This run uses the IHP SG13G2 PDK with a modified .lib file. The gates' delay, capacitance and power values were changed, so the results differ from those of the original IHP SG13G2. The other PDK files (.lef, .gds, wire RC) are unchanged.

`src/rtl/mips_bus_pkg.sv`:
```
// Shared types and constants for the MIPS instruction/data bus arbiter.
// Included by the watchdog and the arbiter top.
package mips_bus_pkg;

  localparam int ADDR_W = 32;
  localparam int DATA_W = 32;
  localparam int BE_W   = 4;

  localparam logic [DATA_W-1:0] ERR_READDATA = 32'hDEADBEEF;

  typedef enum logic [1:0] {
    IDLE    = 2'd0,
    GRANT_I = 2'd1,
    GRANT_D = 2'd2
  } arb_state_t;

endpackage

```
`src/rtl/mips_bus_watchdog.sv`:
```
// Wait-state counter for one bus transaction.
// Flags expiry on the wait cycle that reaches TIMEOUT_CYCLES.
module mips_bus_watchdog
  import mips_bus_pkg::*;
#(
  parameter int TIMEOUT_CYCLES = 16
) (
  input  logic clk,
  input  logic reset,
  input  logic clear,
  input  logic count,
  output logic expired
);

  localparam logic [15:0] LAST = 16'(TIMEOUT_CYCLES - 1);

  logic [15:0] r_cnt;

  // The current wait cycle is the one that reaches the limit.
  assign expired = count && (r_cnt == LAST);

  // Count wait cycles; cleared while idle so each grant starts at zero.
  always_ff @(posedge clk) begin
    if (reset || clear) r_cnt <= '0;
    else if (count)     r_cnt <= r_cnt + 16'd1;
  end

endmodule

```
`src/rtl/mips_bus_arbiter.sv`:
```
// Two-master (instruction/data) to one-bus arbiter with watchdog timeout.
// Define ARB_ROUND_ROBIN_EN for round-robin instead of fixed d priority.
module mips_bus_arbiter
  import mips_bus_pkg::*;
#(
  parameter int TIMEOUT_CYCLES = 16
) (
  input  logic              clk,
  input  logic              reset,
  input  logic [ADDR_W-1:0] i_address,
  input  logic              i_read,
  output logic              i_waitrequest,
  output logic [DATA_W-1:0] i_readdata,
  input  logic [ADDR_W-1:0] d_address,
  input  logic              d_read,
  input  logic              d_write,
  input  logic [DATA_W-1:0] d_writedata,
  input  logic [BE_W-1:0]   d_byteenable,
  output logic              d_waitrequest,
  output logic [DATA_W-1:0] d_readdata,
  output logic [ADDR_W-1:0] address,
  output logic              read,
  output logic              write,
  output logic [DATA_W-1:0] writedata,
  output logic [BE_W-1:0]   byteenable,
  input  logic              waitrequest,
  input  logic [DATA_W-1:0] readdata,
  output logic              bus_error
);

  arb_state_t r_state;
  arb_state_t w_next;
  logic       w_d_req;
  logic       w_grant;
  logic       w_expired;
  logic       w_done;
  logic       w_pick_d;
  logic       r_bus_error;

  assign w_d_req = d_read || d_write;
  assign w_grant = (r_state != IDLE);

`ifdef ARB_ROUND_ROBIN_EN
  logic r_pref_d;

  assign w_pick_d = w_d_req && (!i_read || r_pref_d);

  // Remember who was served so the other master wins the next tie.
  always_ff @(posedge clk) begin
    if (reset)                            r_pref_d <= 1'b1;
    else if (r_state == IDLE && w_next != IDLE) r_pref_d <= (w_next == GRANT_I);
  end
`else
  assign w_pick_d = w_d_req;
`endif

  mips_bus_watchdog #(
    .TIMEOUT_CYCLES(TIMEOUT_CYCLES)
  ) u_wdog (
    .clk    (clk),
    .reset  (reset),
    .clear  (!w_grant),
    .count  (w_grant && waitrequest),
    .expired(w_expired)
  );

  // A reset edge abandons the grant, so never report completion then.
  assign w_done = w_grant && !reset && (!waitrequest || w_expired);

  // State register.
  always_ff @(posedge clk) begin
    if (reset) r_state <= IDLE;
    else       r_state <= w_next;
  end

  // Sticky timeout flag.
  always_ff @(posedge clk) begin
    if (reset)                     r_bus_error <= 1'b0;
    else if (w_grant && w_expired) r_bus_error <= 1'b1;
  end

  assign bus_error = r_bus_error;

  // Next-state selection and bus/port output muxing.
  always_comb begin
    w_next        = r_state;
    address       = '0;
    read          = 1'b0;
    write         = 1'b0;
    writedata     = '0;
    byteenable    = '0;
    i_waitrequest = i_read;
    d_waitrequest = w_d_req;
    i_readdata    = readdata;
    d_readdata    = readdata;
    unique case (r_state)
      IDLE: begin
        if (w_pick_d)    w_next = GRANT_D;
        else if (i_read) w_next = GRANT_I;
      end
      GRANT_I: begin
        address    = i_address;
        read       = i_read;
        byteenable = {BE_W{1'b1}};
        if (w_done) begin
          w_next        = IDLE;
          i_waitrequest = 1'b0;
          if (waitrequest) i_readdata = ERR_READDATA;
        end
      end
      GRANT_D: begin
        address    = d_address;
        read       = d_read && !d_write;
        write      = d_write;
        writedata  = d_writedata;
        byteenable = d_byteenable;
        if (w_done) begin
          w_next        = IDLE;
          d_waitrequest = 1'b0;
          if (waitrequest) d_readdata = ERR_READDATA;
        end
      end
      default: w_next = IDLE;
    endcase
  end

endmodule

```
`config.mk`:
```
export PLATFORM = ihp-sg13g2
export DESIGN_NAME = mips_bus_arbiter
export DESIGN_NICKNAME = d
export VERILOG_FILES = /design/src/rtl/mips_bus_pkg.sv /design/src/rtl/mips_bus_watchdog.sv /design/src/rtl/mips_bus_arbiter.sv
export SDC_FILE = /design/constraint.sdc
export NUM_CORES = 1
export LEC_CHECK = 0
export ABC_AREA = 1
export CAP_MARGIN = 20
export CORE_ASPECT_RATIO = 2
export CORE_MARGIN = 24
export CORE_UTILIZATION = 28
export CTS_CLUSTER_SIZE = 6
export DETAILED_ROUTE_END_ITERATION = 8
export DONT_BUFFER_PORTS = 1
export LIB_FILES = /design/modified/sg13g2_stdcell_typ_1p20V_25C.lib
export SETUP_SLACK_MARGIN = 0.15
export SLEW_MARGIN = 20
export SYNTH_ARGS = -nofsm -noshare
export SYNTH_HDL_FRONTEND = slang
export SYNTH_SLANG_ARGS = --single-unit
export TNS_END_PERCENT = 5
```
`constraint.sdc`:
```
create_clock -name clk -period 1 [get_ports clk]
set_input_delay 0.1 -clock clk [delete_from_list [all_inputs] [get_ports clk]]
set_output_delay 0.1 -clock clk [all_outputs]
set_load 0.02 [all_outputs]
```
`ihp-sg13g2_excerpts/config.mk`:
```
# From ihp-sg13g2/config.mk (excerpt)
# The design's config.mk overrides what is set with ?=.
export DONT_USE_CELLS += \
sg13g2_lgcp_1 \
sg13g2_sighold \
sg13g2_slgcp_1 \
sg13g2_dfrbp_2
export IO_PLACER_V ?= Metal2
export IO_PLACER_H ?= Metal3
export CORE_MARGIN ?= 17.5
export PLACE_DENSITY ?= 0.65
export MIN_ROUTING_LAYER    ?= Metal2
export MAX_ROUTING_LAYER    ?= Metal5
```
`ihp-sg13g2_excerpts/tech.lef`:
```
# From ihp-sg13g2/lef/sg13g2_tech.lef (excerpt)
LAYER Metal2
  TYPE ROUTING ;
  DIRECTION VERTICAL ;
  PITCH 0.48 ;
  WIDTH 0.20 ;
END Metal2
LAYER Metal3
  TYPE ROUTING ;
  DIRECTION HORIZONTAL ;
  PITCH 0.42 ;
  WIDTH 0.20 ;
END Metal3
LAYER Metal4
  TYPE ROUTING ;
  DIRECTION VERTICAL ;
  PITCH 0.48 ;
  WIDTH 0.20 ;
END Metal4
LAYER Metal5
  TYPE ROUTING ;
  DIRECTION HORIZONTAL ;
  PITCH 0.42 ;
  WIDTH 0.20 ;
END Metal5
# From ihp-sg13g2/lef/sg13g2_stdcell.lef (excerpt)
SITE CoreSite
  CLASS CORE ;
  SIZE 0.48 BY 3.78 ;
END CoreSite
```
`ihp-sg13g2_excerpts/setRC.tcl`:
```
# From ihp-sg13g2/setRC.tcl (excerpt)
# kohm/um and pF/um, for estimates until the routed wires are extracted.
set_layer_rc -layer Metal2 -resistance 2.53519E-03 -capacitance 1.69121E-04
set_layer_rc -layer Metal3 -resistance 1.54329E-03 -capacitance 1.82832E-04
set_layer_rc -layer Metal4 -resistance 6.31424E-04 -capacitance 1.66454E-04
set_layer_rc -layer Metal5 -resistance 6.84051E-04 -capacitance 8.57431E-05
set_wire_rc -signal -resistance 2.07259E-03 -capacitance 1.73072E-04
set_wire_rc -clock -resistance 2.48603E-03 -capacitance 1.44812E-04
```
`ihp-sg13g2_excerpts/modified/cells.lib`:
```
/* modified .lib: these are not the original PDK's values */
/* An excerpt, not the whole library; the values are the modified ones that the flow read. It holds,
   for a selection of cell families, the type with the most total area after synthesis (run 1). Some
   cells of the worst setup path after layout (run 1) are included. Some of that path's arcs have
   their delay table, with only the index points near the path's slews and loads. The other tables
   are samples, cut to their first index points. Other cells, attributes and tables are omitted. */
/* /design/modified/sg13g2_stdcell_typ_1p20V_25C.lib (modified) */
library (sg13g2_stdcell_typ_1p20V_25C) {
  delay_model : table_lookup;
  capacitive_load_unit (1,pf);
  leakage_power_unit : "1pW";
  time_unit : "1ns";
  voltage_unit : "1V";
  nom_voltage : 1.2;
  power_lut_template (POWER_7x7ds1) {
    variable_1 : input_transition_time;
    variable_2 : total_output_net_capacitance;
  }
  lu_table_template (TIMING_DELAY_7x7ds1) {
    variable_1 : input_net_transition;
    variable_2 : total_output_net_capacitance;
  }
  power_lut_template (passive_POWER_7x1ds1) {
    variable_1 : input_transition_time;
  }
  cell (sg13g2_a21o_1) {
    area : 12.7008;
    cell_leakage_power : 75.9821;
    pin (X) {
      direction : "output";
      function : "((A1*A2)+B1)";
      max_capacitance : 0.3;
    }
    pin (A1) {
      direction : "input";
      capacitance : 0.00244582;
    }
    pin (A2) {
      direction : "input";
      capacitance : 0.00252661;
    }
    pin (B1) {
      direction : "input";
      capacitance : 0.00236847;
    }
  }
  cell (sg13g2_a21oi_2) {
    area : 14.5152;
    pin (Y) {
      direction : "output";
      function : "!((A1*A2)+B1)";
      max_capacitance : 0.6;
      timing () {
        related_pin : "A1";
        timing_sense : negative_unate;
        timing_type : combinational;
        cell_rise (TIMING_DELAY_7x7ds1) {
          index_1 ("0.0186, 0.0966");
          index_2 ("0.001, 0.0468, 0.078");
          values ( \
            "0.0461043, 0.192802, 0.290522", \
            "0.0726817, 0.227764, 0.325982" \
          );
        }
      }
    }
    pin (A1) {
      direction : "input";
      capacitance : 0.00523174;
    }
    pin (A2) {
      direction : "input";
      capacitance : 0.00547225;
    }
    pin (B1) {
      direction : "input";
      capacitance : 0.0050761;
    }
  }
  cell (sg13g2_and3_1) {
    area : 12.7008;
    cell_leakage_power : 64.5313;
    pin (X) {
      direction : "output";
      function : "(A*B*C)";
      max_capacitance : 0.3;
      timing () {
        related_pin : "A";
        timing_sense : positive_unate;
        timing_type : combinational;
        cell_rise (TIMING_DELAY_7x7ds1) {
          index_1 ("0.0186, 0.0966, 0.174");
          index_2 ("0.001, 0.0234, 0.039");
          values ( \
            "0.0782133, 0.143992, 0.18224", \
            "0.105879, 0.172102, 0.2106", \
            "0.126019, 0.193577, 0.232094" \
          );
        }
      }
    }
    pin (A) {
      direction : "input";
      capacitance : 0.00213;
    }
    pin (B) {
      direction : "input";
      capacitance : 0.0021121;
    }
    pin (C) {
      direction : "input";
      capacitance : 0.00211888;
    }
  }
  cell (sg13g2_buf_1) {
    area : 7.2576;
    cell_leakage_power : 54.0553;
    pin (X) {
      direction : "output";
      function : "A";
      max_capacitance : 0.3;
      timing () {
        related_pin : "A";
        timing_sense : positive_unate;
        timing_type : combinational;
        cell_fall (TIMING_DELAY_7x7ds1) {
          index_1 ("0.0186, 0.0966");
          index_2 ("0.001, 0.0234");
          values ( \
            "0.0405777, 0.0830761", \
            "0.0658206, 0.109445" \
          );
        }
      }
    }
    pin (A) {
      direction : "input";
      capacitance : 0.00183335;
    }
  }
  cell (sg13g2_dfrbpq_1) {
    area : 48.9888;
    cell_leakage_power : 474.78;
    pin (Q) {
      direction : "output";
      function : "IQ";
      max_capacitance : 0.3;
      timing () {
        related_pin : "CLK";
        timing_sense : non_unate;
        timing_type : rising_edge;
        cell_rise (TIMING_DELAY_7x7ds1) {
          index_1 ("0.0186, 0.0966");
          index_2 ("0.001, 0.0234");
          values ( \
            "0.132865, 0.188323", \
            "0.164801, 0.220747" \
          );
        }
      }
    }
    pin (CLK) {
      direction : "input";
      capacitance : 0.00204956;
      internal_power () {
        rise_power (passive_POWER_7x1ds1) {
          index_1 ("0.0186, 0.0966, 0.174");
          values ( \
            "0.0182272, 0.0175898, 0.0176334" \
          );
        }
      }
    }
    pin (D) {
      direction : "input";
      capacitance : 0.00105052;
    }
    pin (RESET_B) {
      direction : "input";
      capacitance : 0.00376413;
    }
    ff (IQ,IQN) {
      clear : "RESET_B'";
      clocked_on : "CLK";
      next_state : "D";
    }
  }
  cell (sg13g2_inv_1) {
    area : 5.4432;
    cell_leakage_power : 30.8716;
    pin (Y) {
      direction : "output";
      function : "!(A)";
      max_capacitance : 0.3;
      internal_power () {
        related_pin : "A";
        rise_power (POWER_7x7ds1) {
          index_1 ("0.0186, 0.0966");
          index_2 ("0.001, 0.0234, 0.039");
          values ( \
            "0.00247494, 0.00318262, 0.00317289", \
            "0.00247421, 0.00278869, 0.00291364" \
          );
        }
      }
    }
    pin (A) {
      direction : "input";
      capacitance : 0.00215059;
    }
  }
  cell (sg13g2_inv_2) {
    area : 7.2576;
    pin (Y) {
      direction : "output";
      function : "!(A)";
      max_capacitance : 0.6;
      timing () {
        related_pin : "A";
        timing_sense : negative_unate;
        timing_type : combinational;
        cell_fall (TIMING_DELAY_7x7ds1) {
          index_1 ("0.0186, 0.0966, 0.174");
          index_2 ("0.001, 0.0468");
          values ( \
            "0.0141883, 0.0587669", \
            "0.0280588, 0.0961442", \
            "0.035229, 0.123976" \
          );
        }
      }
    }
    pin (A) {
      direction : "input";
      capacitance : 0.00425616;
    }
  }
  cell (sg13g2_nand2_1) {
    area : 7.2576;
    cell_leakage_power : 71.4961;
    pin (Y) {
      direction : "output";
      function : "!(A*B)";
      max_capacitance : 0.3;
    }
    pin (A) {
      direction : "input";
      capacitance : 0.00216445;
    }
    pin (B) {
      direction : "input";
      capacitance : 0.00223359;
    }
  }
  cell (sg13g2_nand3_1) {
    area : 9.072;
    pin (Y) {
      direction : "output";
      function : "!(A*B*C)";
      max_capacitance : 0.3;
      timing () {
        related_pin : "B";
        timing_sense : negative_unate;
        timing_type : combinational;
        cell_fall (TIMING_DELAY_7x7ds1) {
          index_1 ("0.0186, 0.0966");
          index_2 ("0.001, 0.0234");
          values ( \
            "0.0570468, 0.201848", \
            "0.084852, 0.23868" \
          );
        }
      }
    }
    pin (A) {
      direction : "input";
      capacitance : 0.00215983;
    }
    pin (B) {
      direction : "input";
      capacitance : 0.00225712;
    }
    pin (C) {
      direction : "input";
      capacitance : 0.00223438;
    }
  }
  cell (sg13g2_nor2_1) {
    area : 7.2576;
    cell_leakage_power : 60.5342;
    pin (Y) {
      direction : "output";
      function : "!(A+B)";
      max_capacitance : 0.3;
      internal_power () {
        related_pin : "B";
        rise_power (POWER_7x7ds1) {
          index_1 ("0.0186, 0.0966");
          index_2 ("0.001, 0.0234, 0.039");
          values ( \
            "0.00347819, 0.00412875, 0.00413265", \
            "0.0033483, 0.00373434, 0.00378965" \
          );
        }
      }
    }
    pin (A) {
      direction : "input";
      capacitance : 0.00234132;
    }
    pin (B) {
      direction : "input";
      capacitance : 0.00224768;
    }
  }
  cell (sg13g2_nor4_2) {
    area : 21.7728;
    pin (Y) {
      direction : "output";
      function : "!(A+B+C+D)";
      max_capacitance : 0.6;
      timing () {
        related_pin : "D";
        timing_sense : negative_unate;
        timing_type : combinational;
        cell_rise (TIMING_DELAY_7x7ds1) {
          index_1 ("0.0186, 0.0966");
          index_2 ("0.001, 0.0468");
          values ( \
            "0.0523034, 0.285528", \
            "0.0726912, 0.307046" \
          );
        }
      }
    }
    pin (A) {
      direction : "input";
      capacitance : 0.00443434;
    }
    pin (B) {
      direction : "input";
      capacitance : 0.00440221;
    }
    pin (C) {
      direction : "input";
      capacitance : 0.00436749;
    }
    pin (D) {
      direction : "input";
      capacitance : 0.00426116;
    }
  }
  cell (sg13g2_o21ai_1) {
    area : 9.072;
    cell_leakage_power : 108.91;
    pin (Y) {
      direction : "output";
      function : "!((A1+A2)*B1)";
      max_capacitance : 0.3;
      timing () {
        related_pin : "A1";
        timing_sense : negative_unate;
        timing_type : combinational;
        cell_rise (TIMING_DELAY_7x7ds1) {
          index_1 ("0.0186, 0.0966, 0.174");
          index_2 ("0.001, 0.0234");
          values ( \
            "0.0441154, 0.147594", \
            "0.0629299, 0.168981", \
            "0.0751634, 0.187285" \
          );
        }
      }
    }
    pin (A1) {
      direction : "input";
      capacitance : 0.00306811;
    }
    pin (A2) {
      direction : "input";
      capacitance : 0.00303995;
    }
    pin (B1) {
      direction : "input";
      capacitance : 0.00292076;
    }
  }
  cell (sg13g2_tiehi) {
    area : 7.2576;
    cell_leakage_power : 51.6788;
    pin (L_HI) {
      direction : "output";
      function : "1";
    }
  }
}
```
(results with the modified .lib)
## Use of the excerpt's cells after synthesis (run 1)

Instances and area:

| library cell | number | area of all instances (sq um) |
|---|---|---|
| dfrbpq_1 | 19 | 930.8 |
| nor2_1 | 90 | 653.2 |
| inv_1 | 113 | 615.1 |
| o21ai_1 | 38 | 344.7 |
| nand2_1 | 35 | 254.0 |
| buf_1 | 18 | 130.6 |
| a21o_1 | 5 | 63.5 |
| nand3_1 | 6 | 54.4 |
| and3_1 | 2 | 25.4 |
| tiehi | 1 | 7.3 |
| other types (10) | 70 | 671.3 |
| all cells | 397 | 3750.3 |

## Cell delays on the worst setup path of the routed design (run 1)

With extracted wires. A load is pins plus wire; the timer also models wire resistance, so a delay can differ from the table's value at that load.

| launch | value |
|---|---|
| path type | flip-flop to flip-flop |
| clock arrival at the launching flip-flop | 0.1004 ns |

Arcs:

| library cell | timing arc | transitions | input wire delay (ns) | slew at the input (ns) | fanout | output load (pF) | cell delay (ns) |
|---|---|---|---|---|---|---|---|
| dfrbpq_1 | CLK -> Q | rise -> rise | 0.0000 | 0.0182 | 2 | 0.0071 | 0.1478 |
| nand3_1 | B -> Y | rise -> fall | 0.0001 | 0.0333 | 2 | 0.0097 | 0.1189 |
| nor3_2 | C -> Y | fall -> rise | 0.0001 | 0.1087 | 2 | 0.0091 | 0.0924 |
| inv_2 | A -> Y | rise -> fall | 0.0001 | 0.0861 | 2 | 0.0074 | 0.0353 |
| nor4_2 | D -> Y | fall -> rise | 0.0001 | 0.0232 | 1 | 0.0071 | 0.0845 |
| inv_2 | A -> Y | rise -> fall | 0.0001 | 0.1015 | 2 | 0.0104 | 0.0428 |
| buf_1 | A -> X | fall -> fall | 0.0001 | 0.0286 | 1 | 0.0031 | 0.0478 |
| buf_1 | A -> X | fall -> fall | 0.0000 | 0.0156 | 1 | 0.0065 | 0.0500 |
| buf_1 | A -> X | fall -> fall | 0.0001 | 0.0224 | 1 | 0.0060 | 0.0513 |
| buf_1 | A -> X | fall -> fall | 0.0001 | 0.0215 | 1 | 0.0028 | 0.0450 |
| buf_1 | A -> X | fall -> fall | 0.0000 | 0.0149 | 1 | 0.0040 | 0.0451 |
| buf_1 | A -> X | fall -> fall | 0.0000 | 0.0172 | 1 | 0.0033 | 0.0445 |
| buf_1 | A -> X | fall -> fall | 0.0000 | 0.0157 | 1 | 0.0031 | 0.0436 |
| buf_1 | A -> X | fall -> fall | 0.0000 | 0.0152 | 1 | 0.0035 | 0.0442 |
| buf_1 | A -> X | fall -> fall | 0.0000 | 0.0161 | 1 | 0.0043 | 0.0460 |
| buf_1 | A -> X | fall -> fall | 0.0000 | 0.0177 | 1 | 0.0040 | 0.0459 |
| buf_2 | A -> X | fall -> fall | 0.0000 | 0.0171 | 1 | 0.0110 | 0.0568 |
| a21oi_2 | A1 -> Y | fall -> rise | 0.0002 | 0.0224 | 1 | 0.0022 | 0.0512 |

| at the end point | value |
|---|---|
| arrival | 1.1945 ns |
| required time | 0.9992 ns |
| path slack | -0.1953 ns |

(results with the modified .lib)
==> results of run 1 <==
power groups by stage:
stage | logic (mW) | registers [mW] | clock network [mW]
6_report | 1.89 | 1.76 | 0.659
5_1_grt | 2.00 | 1.76 | 0.703
4_1_cts | 1.76 | 1.76 | 0.672
3_5_place_dp | 1.33 | 1.77 | 0
3_3_place_gp | 1.31 | 1.76 | 0
2_1_floorplan | 0.961 | 1.77 | 0
registers in the layout, indices dropped and copies added, names as in the netlist:
| name | flops |
|---|---|
| bus_error | 1 |
| r_state | 2 |
| u_wdog.r_cnt | 16 |
kinds of logic after synthesis:
logic type / Yosys count / synth area share, %
AO/OA/AOI/OAI: 50 / 12.6
buffers and inverters: 133 / 20.4
flip-flops: 19 / 24.8
AND/OR/NAND/NOR: 194 / 42.0
other: 1 / 0.194
metal layers:
layer   track usage [%]  routed length [um]
Metal2             20.2                9380
Metal3             12.0                7130
Metal4                0                 213
Metal5                0                  11
metrics by stage:
| stage | TNS, ns | std cells | cell area [um^2] | hold WS [ns] |
|---|---|---|---|---|
| floorplan | -1.23 | 415 | 3920 | 0.146 |
| global placement | -3.65 | 486 | 4440 | 0.153 |
| detailed placement | -5.86 | 486 | 4440 | 0.154 |
| CTS | -10.71 | 505 | 5470 | 0.0413 |
| global route | -16.48 | 509 | 5720 | 0.0402 |
| finish | -10.35 | 509 | 5720 | 0.0440 |
Yosys cell counts:
library cell and instances:
nor2b_1 39, nor3_1 14, a21oi_1 6, nand3_1 6
nand2_1 35, a22oi_1 1, and2_1 1, nor4_1 1
buf_1 18, tiehi 1, inv_1 113, nor2_1 90
nand2_2 1, buf_2 2, and3_1 2, a21o_1 5
nand4_1 1, dfrbpq_1 19, nor3_2 4, o21ai_1 38
final cells by class:
type | instances | area share (%)
clock inverters | 1 | 0.0952
flip-flops and latches | 19 | 16.3
multi-input cells | 244 | 40.4
repair buffers | 108 | 24.8
clock buffers | 5 | 2.06
tie cells | 19 | 2.41
inverters | 113 | 13.9
cell usage in the layout, fill, tap and decap left out, types with 3 or more instances in the layout:
cell type	count
buf_1	61
inv_1	59
nor2_1	48
nor2_2	42
o21ai_1	38
inv_2	33
nand2_1	31
nor2b_1	27
inv_4	22
buf_2	20
tiehi	19
buf_8	19
dfrbpq_1	17
nor3_1	13
nor2b_2	12
buf_16	9
nand3_1	6
nor3_2	5
a21oi_2	5
nand2_2	5
buf_4	4
a21o_1	3
worst min-delay path by stage:
stage	startpoint	to	slack [ns]	depth (start not counted)
after floorplan	reset	r_state[1]	0.15	1
after global placement	reset	bus_error	0.15	1
after detailed placement	reset	bus_error	0.15	1
after CTS	reset	bus_error	0.04	1
after global routing	reset	bus_error	0.04	1
final	reset	bus_error	0.04	1
repair_timing:
item,in CTS,in global routing
setup endpoints to repair,141,134
endpoints found under the hold margin,0,0
pin swaps,21,24
resized for setup,171,51
setup buffers,13,4
==> impl_metrics.csv, run 1 <==
group,metric,value,unit
sta,layout_min_cycle_time,1.20,ns
worst_setup_path,end_kind,"register",
pwr,p_comb_share,43.8,%
sta,finalWorstSetupSlack,-0.195,ns
worst_setup_path,crit_path_top_delay_cell,"dfrbpq_1",
pwr,p_seq_share,40.9,%
global_routing,overflow,0,
sta,fmaxAchievable,837,MHz
synth,synth_seq_cells,19,
sta,finClkSkew,0.00143,ns
sta,slew_headroom,91.7,%
floorplan,fp.dieW,130,um
floorplan,io_pins,275,
outcome,status,"finished with violations",
sta,hold_viol,0,
synth,yosysSeqAreaShare,24.8,%
worst_setup_path,rrSetupSlack,-0.20,ns
cts,numCtsBuffers,5,
sta,setup_viol,76,
cells_and_area,final_core_util,44.1,%
sta,maxSlewViolCount,0,
cts,cts.sinks,19,
worst_setup_path,path_delay_family,"buffers and inverters",
worst_setup_path,crit_path_start_kind,"register",
synth,syn_area,3750,um^2
worst_setup_path,cp-endpoint,"bus_error",
floorplan,initial_core_util,28.9,%
synth,synth_cells,397,
cells_and_area,seq_area,934,um^2
cells_and_area,fillers,836,
sta,drv_fanout,0,
global_routing,grt_pass1_wl,22900,um
job,maxCapViolCount,0,
synth,synth.distinct_cells,20,
cts,cts_hold_buf,0,
cts,htree_levels,2,
routing,drt_iter0_drc,146,
pwr,power,4.31,mW
worst_setup_path,crit_buf_inv,13,
worst_setup_path,rr_startpoint,"u_wdog.r_cnt[2]",
routing,routedWlPerCell,32.9,um
synth,synth_top_area_cell,"dfrbpq_1",
pwr,p_leak,411,nW
pwr,power.share.clock,15.3,%
sta,rsz0062_at_grt,"true",
synth,synth_top_area_share,24.8,%
sta,period_share,120,%
pwr,sw_frac_of_total,27.2,%
cts,cts_tree,"built",
cells_and_area,multi_input_area,2310,um^2
pwr,power_switching,1.17,mW
cts,cts_buffer_depth,2,
floorplan,rows,42,
cts,clock_latency,0.10,ns
placement,place_ws,-0.118,ns
routing,wl,16700,um
pwr,power_density,754,nW/um^2
worst_setup_path,path_common_cell,"buf_1",
worst_setup_path,r2r-end,"bus_error",
pwr,peakVddDrop,6.14,mV
worst_setup_path,critical_path_class,"reg2reg",
routing,drtPass1Iterations,4,
routing,routed_via_density,5.32,
worst_hold_path,hp-class,"in2reg",
floorplan,die_h,212,um
worst_setup_path,rr_worst_depth,17,
placement,dp_hpwl,14400,um
sta,worst_pin_slew,0.208,ns
cts,root_buffer,"buf_8",
global_routing,antenna_found_initial,0,
floorplan,die_area,27500,um^2
routing,vias,2709,
worst_setup_path,startpoint,"u_wdog.r_cnt[2]",
floorplan,coreArea,13000,um^2
cells_and_area,syn2layout_area_growth,52.5,%
placement,io_buffer_count,0,
worst_setup_path,crit_fanout,2,
cells_and_area,drive_gt1_share,36.0,%
cts,clk_pin_slew_worst_paths,0.02,ns
worst_setup_path,slowest_delay,0.15,ns
global_routing,grt_max_degree,9,
cells_and_area,diodes,0,
global_routing,grt_pass1_vias,2659,
worst_setup_path,cp_cell_sequence,"nand3_1 -> nor3_2 -> inv_2 -> nor4_2 -> inv_2 -> buf_1 -> buf_1 -> buf_1 -> buf_1 -> buf_1 -> buf_1 -> buf_1 -> buf_1 -> buf_1 -> buf_1 -> buf_2 -> a21oi_2",
placement,place_congestion,0.676,
outcome,violations,"setup timing",
pwr,cellInternalPower,3.14,mW
synth,synth_warnings,1,
worst_setup_path,critPathArrivalTime,1.19,ns
synth,syn_avg_cell_area,9.45,um^2
global_routing,grt.total_usage,7.80,%
synth,synth_area_leaders,"dfrbpq_1, nor2_1, inv_1",
routing,drc_errors,0,
floorplan,nWellTaps,0,
worst_setup_path,required,1.00,ns
worst_setup_path,path_depth,17,
routing,drtAntennaViolNets,0,
cells_and_area,final_nets,648,
Note: power is estimated with default switching activity, not from simulation.
==> run 2, diff against run 1 <==
==> constraint.sdc (replaced) <==
create_clock -name clk -period 1.3 [get_ports clk]
set_input_delay 0.13 -clock clk [delete_from_list [all_inputs] [get_ports clk]]
set_output_delay 0.13 -clock clk [all_outputs]
set_load 0.02 [all_outputs]
(results with the modified .lib)
==> run 2 against run 1 <==
  * Register-to-register slack better by 0.25 ns
  * Setup slack better by 0.25 ns
  * Critical path depth is 6 lower
  * Largest power group is now sequential cells
  * First-iteration DRC count is 36% lower
  * Design area down 21%
  * Sequential share of layout area is 4.4 points higher
  * Critical endpoint is now u_wdog.r_cnt[15]
  * Via count is 8.8% lower
  * Fmax shrank 3.8%
  * Utilization is 9.4 points lower
  * Total power down 34%
  * The flow now finishes without violations
  * Non-clock buffer count fell by 58
  * Combinational power decreased by 47%
==> impl_metrics.csv, run 2 (synthesis gave the netlist of run 1 again) <==
group,metric,value,unit
outcome,status,"complete, no violations",
cells_and_area,final_nets,590,
cts,numCtsBuffers,5,
cells_and_area,drive_gt1_share,23.5,%
worst_hold_path,min_from,"reset",
pwr,p_leak,468,nW
worst_setup_path,end_kind,"register",
routing,drtAntennaViolNets,0,
cells_and_area,syn2layout_area_growth,20.2,%
routing,wl,15700,um
sta,fmaxAchievable,805,MHz
placement,dp_hpwl,14100,um
cells_and_area,largest_register_ffs,16,
sta,drv_fanout,0,
cts,clk_pin_slew_worst_paths,0.02,ns
floorplan,nWellTaps,0,
sta,slew_headroom,89.4,%
sta,worst_pin_slew,0.267,ns
worst_hold_path,min_path_cells,1,
placement,io_buffer_count,0,
cells_and_area,diodes,0,
sta,layout_min_cycle_time,1.24,ns
worst_setup_path,critPathArrivalTime,1.25,ns
pwr,power,2.86,mW
sta,maxSlewViolCount,0,
worst_setup_path,rr_worst_depth,11,
global_routing,overflow,0,
floorplan,die_h,212,um
global_routing,grt_pass1_vias,2356,
sta,finClkSkew,0.00163,ns
global_routing,grt_max_degree,9,
cells_and_area,design_area,4510,um^2
sta,setup_viol,0,
pwr,peakVddDrop,5.42,mV
cts,cts_tree,"built",
routing,drt_iter0_drc,94,
global_routing,grt_pass1_wl,21000,um
global_routing,grt.total_usage,7.22,%
cts,cts_buffer_depth,2,
placement,place_congestion,0.691,
routing,routed_via_density,5.48,
worst_setup_path,rrSetupSlack,0.06,ns
worst_setup_path,crit_fanout,4,
cts,cts_hold_buf,0,
worst_setup_path,required,1.30,ns
worst_setup_path,rr_startpoint,"u_wdog.r_cnt[1]",
floorplan,fp.dieW,130,um
worst_setup_path,critical_path_class,"reg2reg",
floorplan,coreArea,13000,um^2
floorplan,initial_core_util,28.9,%
floorplan,io_pins,275,
sta,hold-worst-slack,0.0772,ns
cells_and_area,regMostFlops,"u_wdog.r_cnt",
cells_and_area,final_cell_mix,"nor2_1, inv_1, inv_2, o21ai_1, nand2_1",
sta,setup-tns-final,0,ns
global_routing,antenna_found_initial,0,
worst_setup_path,r2r-end,"u_wdog.r_cnt[15]",
cts,cts.sinks,19,
placement,dpl_cell_area,4020,um^2
cts,htree_levels,2,
routing,drtPass1Iterations,4,
cts,clock_latency,0.10,ns
floorplan,rows,42,
pwr,power_density,635,nW/um^2
worst_hold_path,hold_end,"r_state[1]",
floorplan,die_area,27500,um^2
routing,vias,2470,
worst_setup_path,crit_path_start_kind,"register",
sta,hold_viol,0,
sta,rsz0062_at_grt,"true",
routing,drc_errors,0,
cells_and_area,layout.cells.most_common,"nor2_1",
sta,period_share,95.6,%
job,maxCapViolCount,0,
worst_hold_path,hp-class,"in2reg",
cts,root_buffer,"buf_8",
routing,routedWlPerCell,34.8,um
-- run 2: worst max-delay path by stage --
stage               startpoint               end  slack [ns]
2_1_floorplan  u_wdog.r_cnt[1]    d_readdata[10]        0.19
3_3_place_gp   u_wdog.r_cnt[1]    d_readdata[30]        0.12
3_5_place_dp   u_wdog.r_cnt[1]    d_readdata[28]        0.04
4_1_cts        u_wdog.r_cnt[0]  u_wdog.r_cnt[15]        0.04
5_1_grt        u_wdog.r_cnt[2]  u_wdog.r_cnt[15]       -0.05
6_report       u_wdog.r_cnt[1]  u_wdog.r_cnt[15]        0.06
-- run 2: layout make-up --
| class | instances | area [um^2] |
|---|---|---|
| fill | 894 | 8450 |
| clock buffer | 5 | 118 |
| multi-input combinational | 244 | 2160 |
| sequential | 19 | 934 |
| timing repair buffer | 50 | 446 |
| tie | 19 | 138 |
| inverter | 113 | 700 |
| clock inverter | 1 | 5.44 |
-- run 2: what timing repair did --
item                       in CTS  in global routing
setup buffers                   9                  2
pin swaps                       7                 11
setup endpoints to repair      69                 94
resized for setup              26                 73
-- run 2: power breakdown --
| part | switching [mW] | internal (mW) |
|---|---|---|
| clock | 0.127 | 0.371 |
| combinational | 0.685 | 0.322 |
| sequential | 0.00913 | 1.35 |
| total | 0.820 | 2.04 |
-- run 2: routing by layer --
layer   up-vias  routed length, um  GRT usage [%]
Metal1     1259                  -              -
Metal2     1163               8070           17.3
Metal3       48               7300           12.0
Metal4        0                310          0.149
Metal5        -                  0              0
-- run 2: worst max-delay path: stages (launching register included) --
cell and delay, ns:
dfrbpq_2 0.15, nand3_1 0.10, nor3_2 0.09, buf_1 0.07, buf_2 0.06, nand3_1 0.10, nor3_2 0.10, nand3_1 0.11
nor3_2 0.12, nand3_1 0.13, o21ai_1 0.08, nor2b_1 0.03
-- run 2: stage by stage --
step	utilization, %	std cells	worst slack (ns)
after floorplan	-	415	0.186
after global placement	31.1	434	0.118
after global routing	34.8	451	-0.0506
final	34.8	451	0.0576
after detailed placement	31.1	434	0.0405
after CTS	33.3	449	0.0367
==> run 3, diff against run 2 <==
--- a/config.mk
+++ b/config.mk
@@ -6,7 +6,6 @@
 export NUM_CORES = 1
 export LEC_CHECK = 0
 export ABC_AREA = 1
-export CAP_MARGIN = 20
 export CORE_ASPECT_RATIO = 2
 export CORE_MARGIN = 24
 export CORE_UTILIZATION = 28
@@ -18,5 +17,6 @@
 export SLEW_MARGIN = 20
 export SYNTH_ARGS = -nofsm -noshare
 export SYNTH_HDL_FRONTEND = slang
+export SYNTH_HIERARCHICAL = 1
 export SYNTH_SLANG_ARGS = --single-unit
 export TNS_END_PERCENT = 5
(results with the modified .lib)
==> run 3 against run 2 <==
  * Global-route usage rose by 0.14 points
  * Non-clock buffer count rose by 70
  * Via count rose by 15%
  * First-iteration DRC count rose by 120%
  * Synthesized cell count fell by 2.8%
  * Largest power group unchanged
==> impl_metrics.csv, run 3 <==
group,metric,value,unit
cells_and_area,seq_area,942,um^2
global_routing,antenna_found_initial,0,
pwr,p_leak,459,nW
synth,ys_top_cells_by_count,"o21ai_1, inv_1, nor2_1",
routing,drtPass1Iterations,4,
synth,synthFlopType,"dfrbpq_1",
synth,synth_top_area_cell,"dfrbpq_1",
synth,synth.most_common_cell,"o21ai_1",
routing,vias,2830,
sta,worst_pin_slew,0.251,ns
placement,dpl_cell_area,4480,um^2
worst_hold_path,hp-class,"in2reg",
sta,setup_viol,0,
synth,syn_avg_cell_area,9.94,um^2
cells_and_area,drive_gt1_share,26.0,%
cts,htree_levels,2,
worst_hold_path,min_from,"reset",
sta,drv_fanout,0,
sta,period_share,97.7,%
cts,clock_latency,0.10,ns
cells_and_area,final_cell_mix,"o21ai_1, inv_1, buf_2, buf_1, nand2_1",
routing,drtAntennaViolNets,0,
routing,drc_errors,0,
pwr,power,2.92,mW
pwr,power_density,560,nW/um^2
floorplan,die_area,27900,um^2
cts,cts_buffer_depth,2,
cells_and_area,multi_input_area,2360,um^2
floorplan,nWellTaps,0,
placement,place_congestion,0.708,
synth,synth.distinct_cells,21,
cts,cts_hold_buf,0,
sta,hold_viol,0,
synth,syn_area,3840,um^2
floorplan,fp.dieW,131,um
routing,drt_iter0_drc,204,
synth,synth_area_leaders,"dfrbpq_1, o21ai_1, inv_1",
floorplan,rows,43,
worst_setup_path,crit_path_start_kind,"register",
routing,wl,16500,um
placement,place_ws,0.00962,ns
worst_setup_path,required,1.17,ns
cells_and_area,final_core_util,38.8,%
floorplan,io_pins,275,
routing,routedWlPerCell,32.6,um
worst_setup_path,startpoint,"u_wdog/r_cnt[10]",
cells_and_area,fillers,905,
synth,synth_warnings,4,
floorplan,initial_core_util,28.6,%
cts,cts_tree,"built",
global_routing,grt_pass1_vias,2579,
sta,maxSlewViolCount,0,
routing,routed_via_density,5.57,
worst_setup_path,end_kind,"primary output",
cells_and_area,syn2layout_area_growth,35.7,%
sta,setup-tns-final,0,ns
worst_setup_path,rr_startpoint,"u_wdog/r_cnt[10]",
floorplan,coreArea,13400,um^2
cts,clk_pin_slew_worst_paths,0.02,ns
cells_and_area,final_nets,647,
floorplan,die_h,214,um
cts,root_buffer,"buf_8",
global_routing,overflow,0,
placement,dp_hpwl,14600,um
placement,io_buffer_count,0,
worst_setup_path,critPathArrivalTime,1.14,ns
pwr,peakVddDrop,13.0,mV
synth,synth_top_area_share,24.3,%
global_routing,grt_max_degree,9,
cells_and_area,layout.cells.most_common,"o21ai_1",
synth,yosysSeqAreaShare,24.3,%
outcome,status,"complete, no violations",
sta,hold-worst-slack,0.0799,ns
job,maxCapViolCount,0,
cells_and_area,diodes,0,
sta,finalWorstSetupSlack,0.0299,ns
cells_and_area,instances_no_fill,508,
synth,synth_seq_cells,19,
sta,slew_headroom,90.0,%
placement,dp_cells,467,
global_routing,grt_pass1_wl,22000,um
sta,fmaxAchievable,787,MHz
sta,rsz0062_at_grt,"true",
sta,finClkSkew,0.00144,ns
synth,synth_cells,386,
cells_and_area,design_area,5210,um^2
cells_and_area,largest_register_ffs,16,
global_routing,grt.total_usage,7.36,%
sta,layout_min_cycle_time,1.27,ns
cts,cts.sinks,19,
worst_setup_path,critical_path_class,"reg2out",
worst_setup_path,crit_fanout,8,
cells_and_area,regMostFlops,"u_wdog/r_cnt",
cts,numCtsBuffers,5,
==> run 3: cell type report <==
cell class / count / share of cell area (%)
clock buffers: 5 / 2.26
clock inverters: 1 / 0.104
inverters: 90 / 9.54
multi-input cells: 254 / 45.4
flip-flops and latches: 19 / 18.1
tie cells: 19 / 2.65
repair buffers: 120 / 22.0
==> run 3: power by group <==
group	total [mW]	switching (mW)	internal, mW
Sequential	1.35	0.00500	1.35
Clock	0.503	0.131	0.371
Combinational	1.07	0.674	0.392
==> run 3: cells by family (layout without fill, tap and decap cells) <==
logic type / count (synthesis) / count (layout) / synth area share (%)
and+or+nand+nor: 150 / 150 / 32.5
buffers and inverters: 111 / 216 / 17.8
AOI/OAI and AO/OA: 103 / 103 / 24.7
DFF: 19 / 19 / 24.3
other: 2 / 19 / 0.378
xor gates and xnor gates: 1 / 1 / 0.378
==> run 3: metal layers <==
| metal | vias up | wire (um) | global-route usage, % |
|---|---|---|---|
| Metal1 | 1424 | - | - |
| Metal2 | 1307 | 9460 | 19.8 |
| Metal3 | 99 | 6550 | 10.7 |
| Metal4 | 0 | 535 | 0.0499 |
| Metal5 | - | 0 | 0 |
==> run 3: path summary, 6_finish.rpt <==
kind	depth (start not counted)	end	slack, ns
max	11	i_readdata[8]	0.03
min reg2reg	2	u_wdog/r_cnt[1]	0.25
max reg2reg	17	bus_error	0.03
min	1	bus_error	0.08
==> run 3: critical path, stage by stage, from the launching register on <==
cell and delay, ns:
dfrbpq_2 0.15, nor4_2 0.14, nand2_2 0.08, nor3_2 0.09
buf_1 0.06, buf_2 0.05, nor2_2 0.02, nor2_2 0.06
nand2_2 0.08, buf_2 0.09, nor2_2 0.10, nor2_1 0.11
==> run 3: repair_timing <==
item | in CTS | in global routing
resized for setup | 25 | 49
setup endpoints to repair | 68 | 104
setup buffers | 29 | 6
endpoints found under the hold margin | 0 | 0
pin swaps | 12 | 28
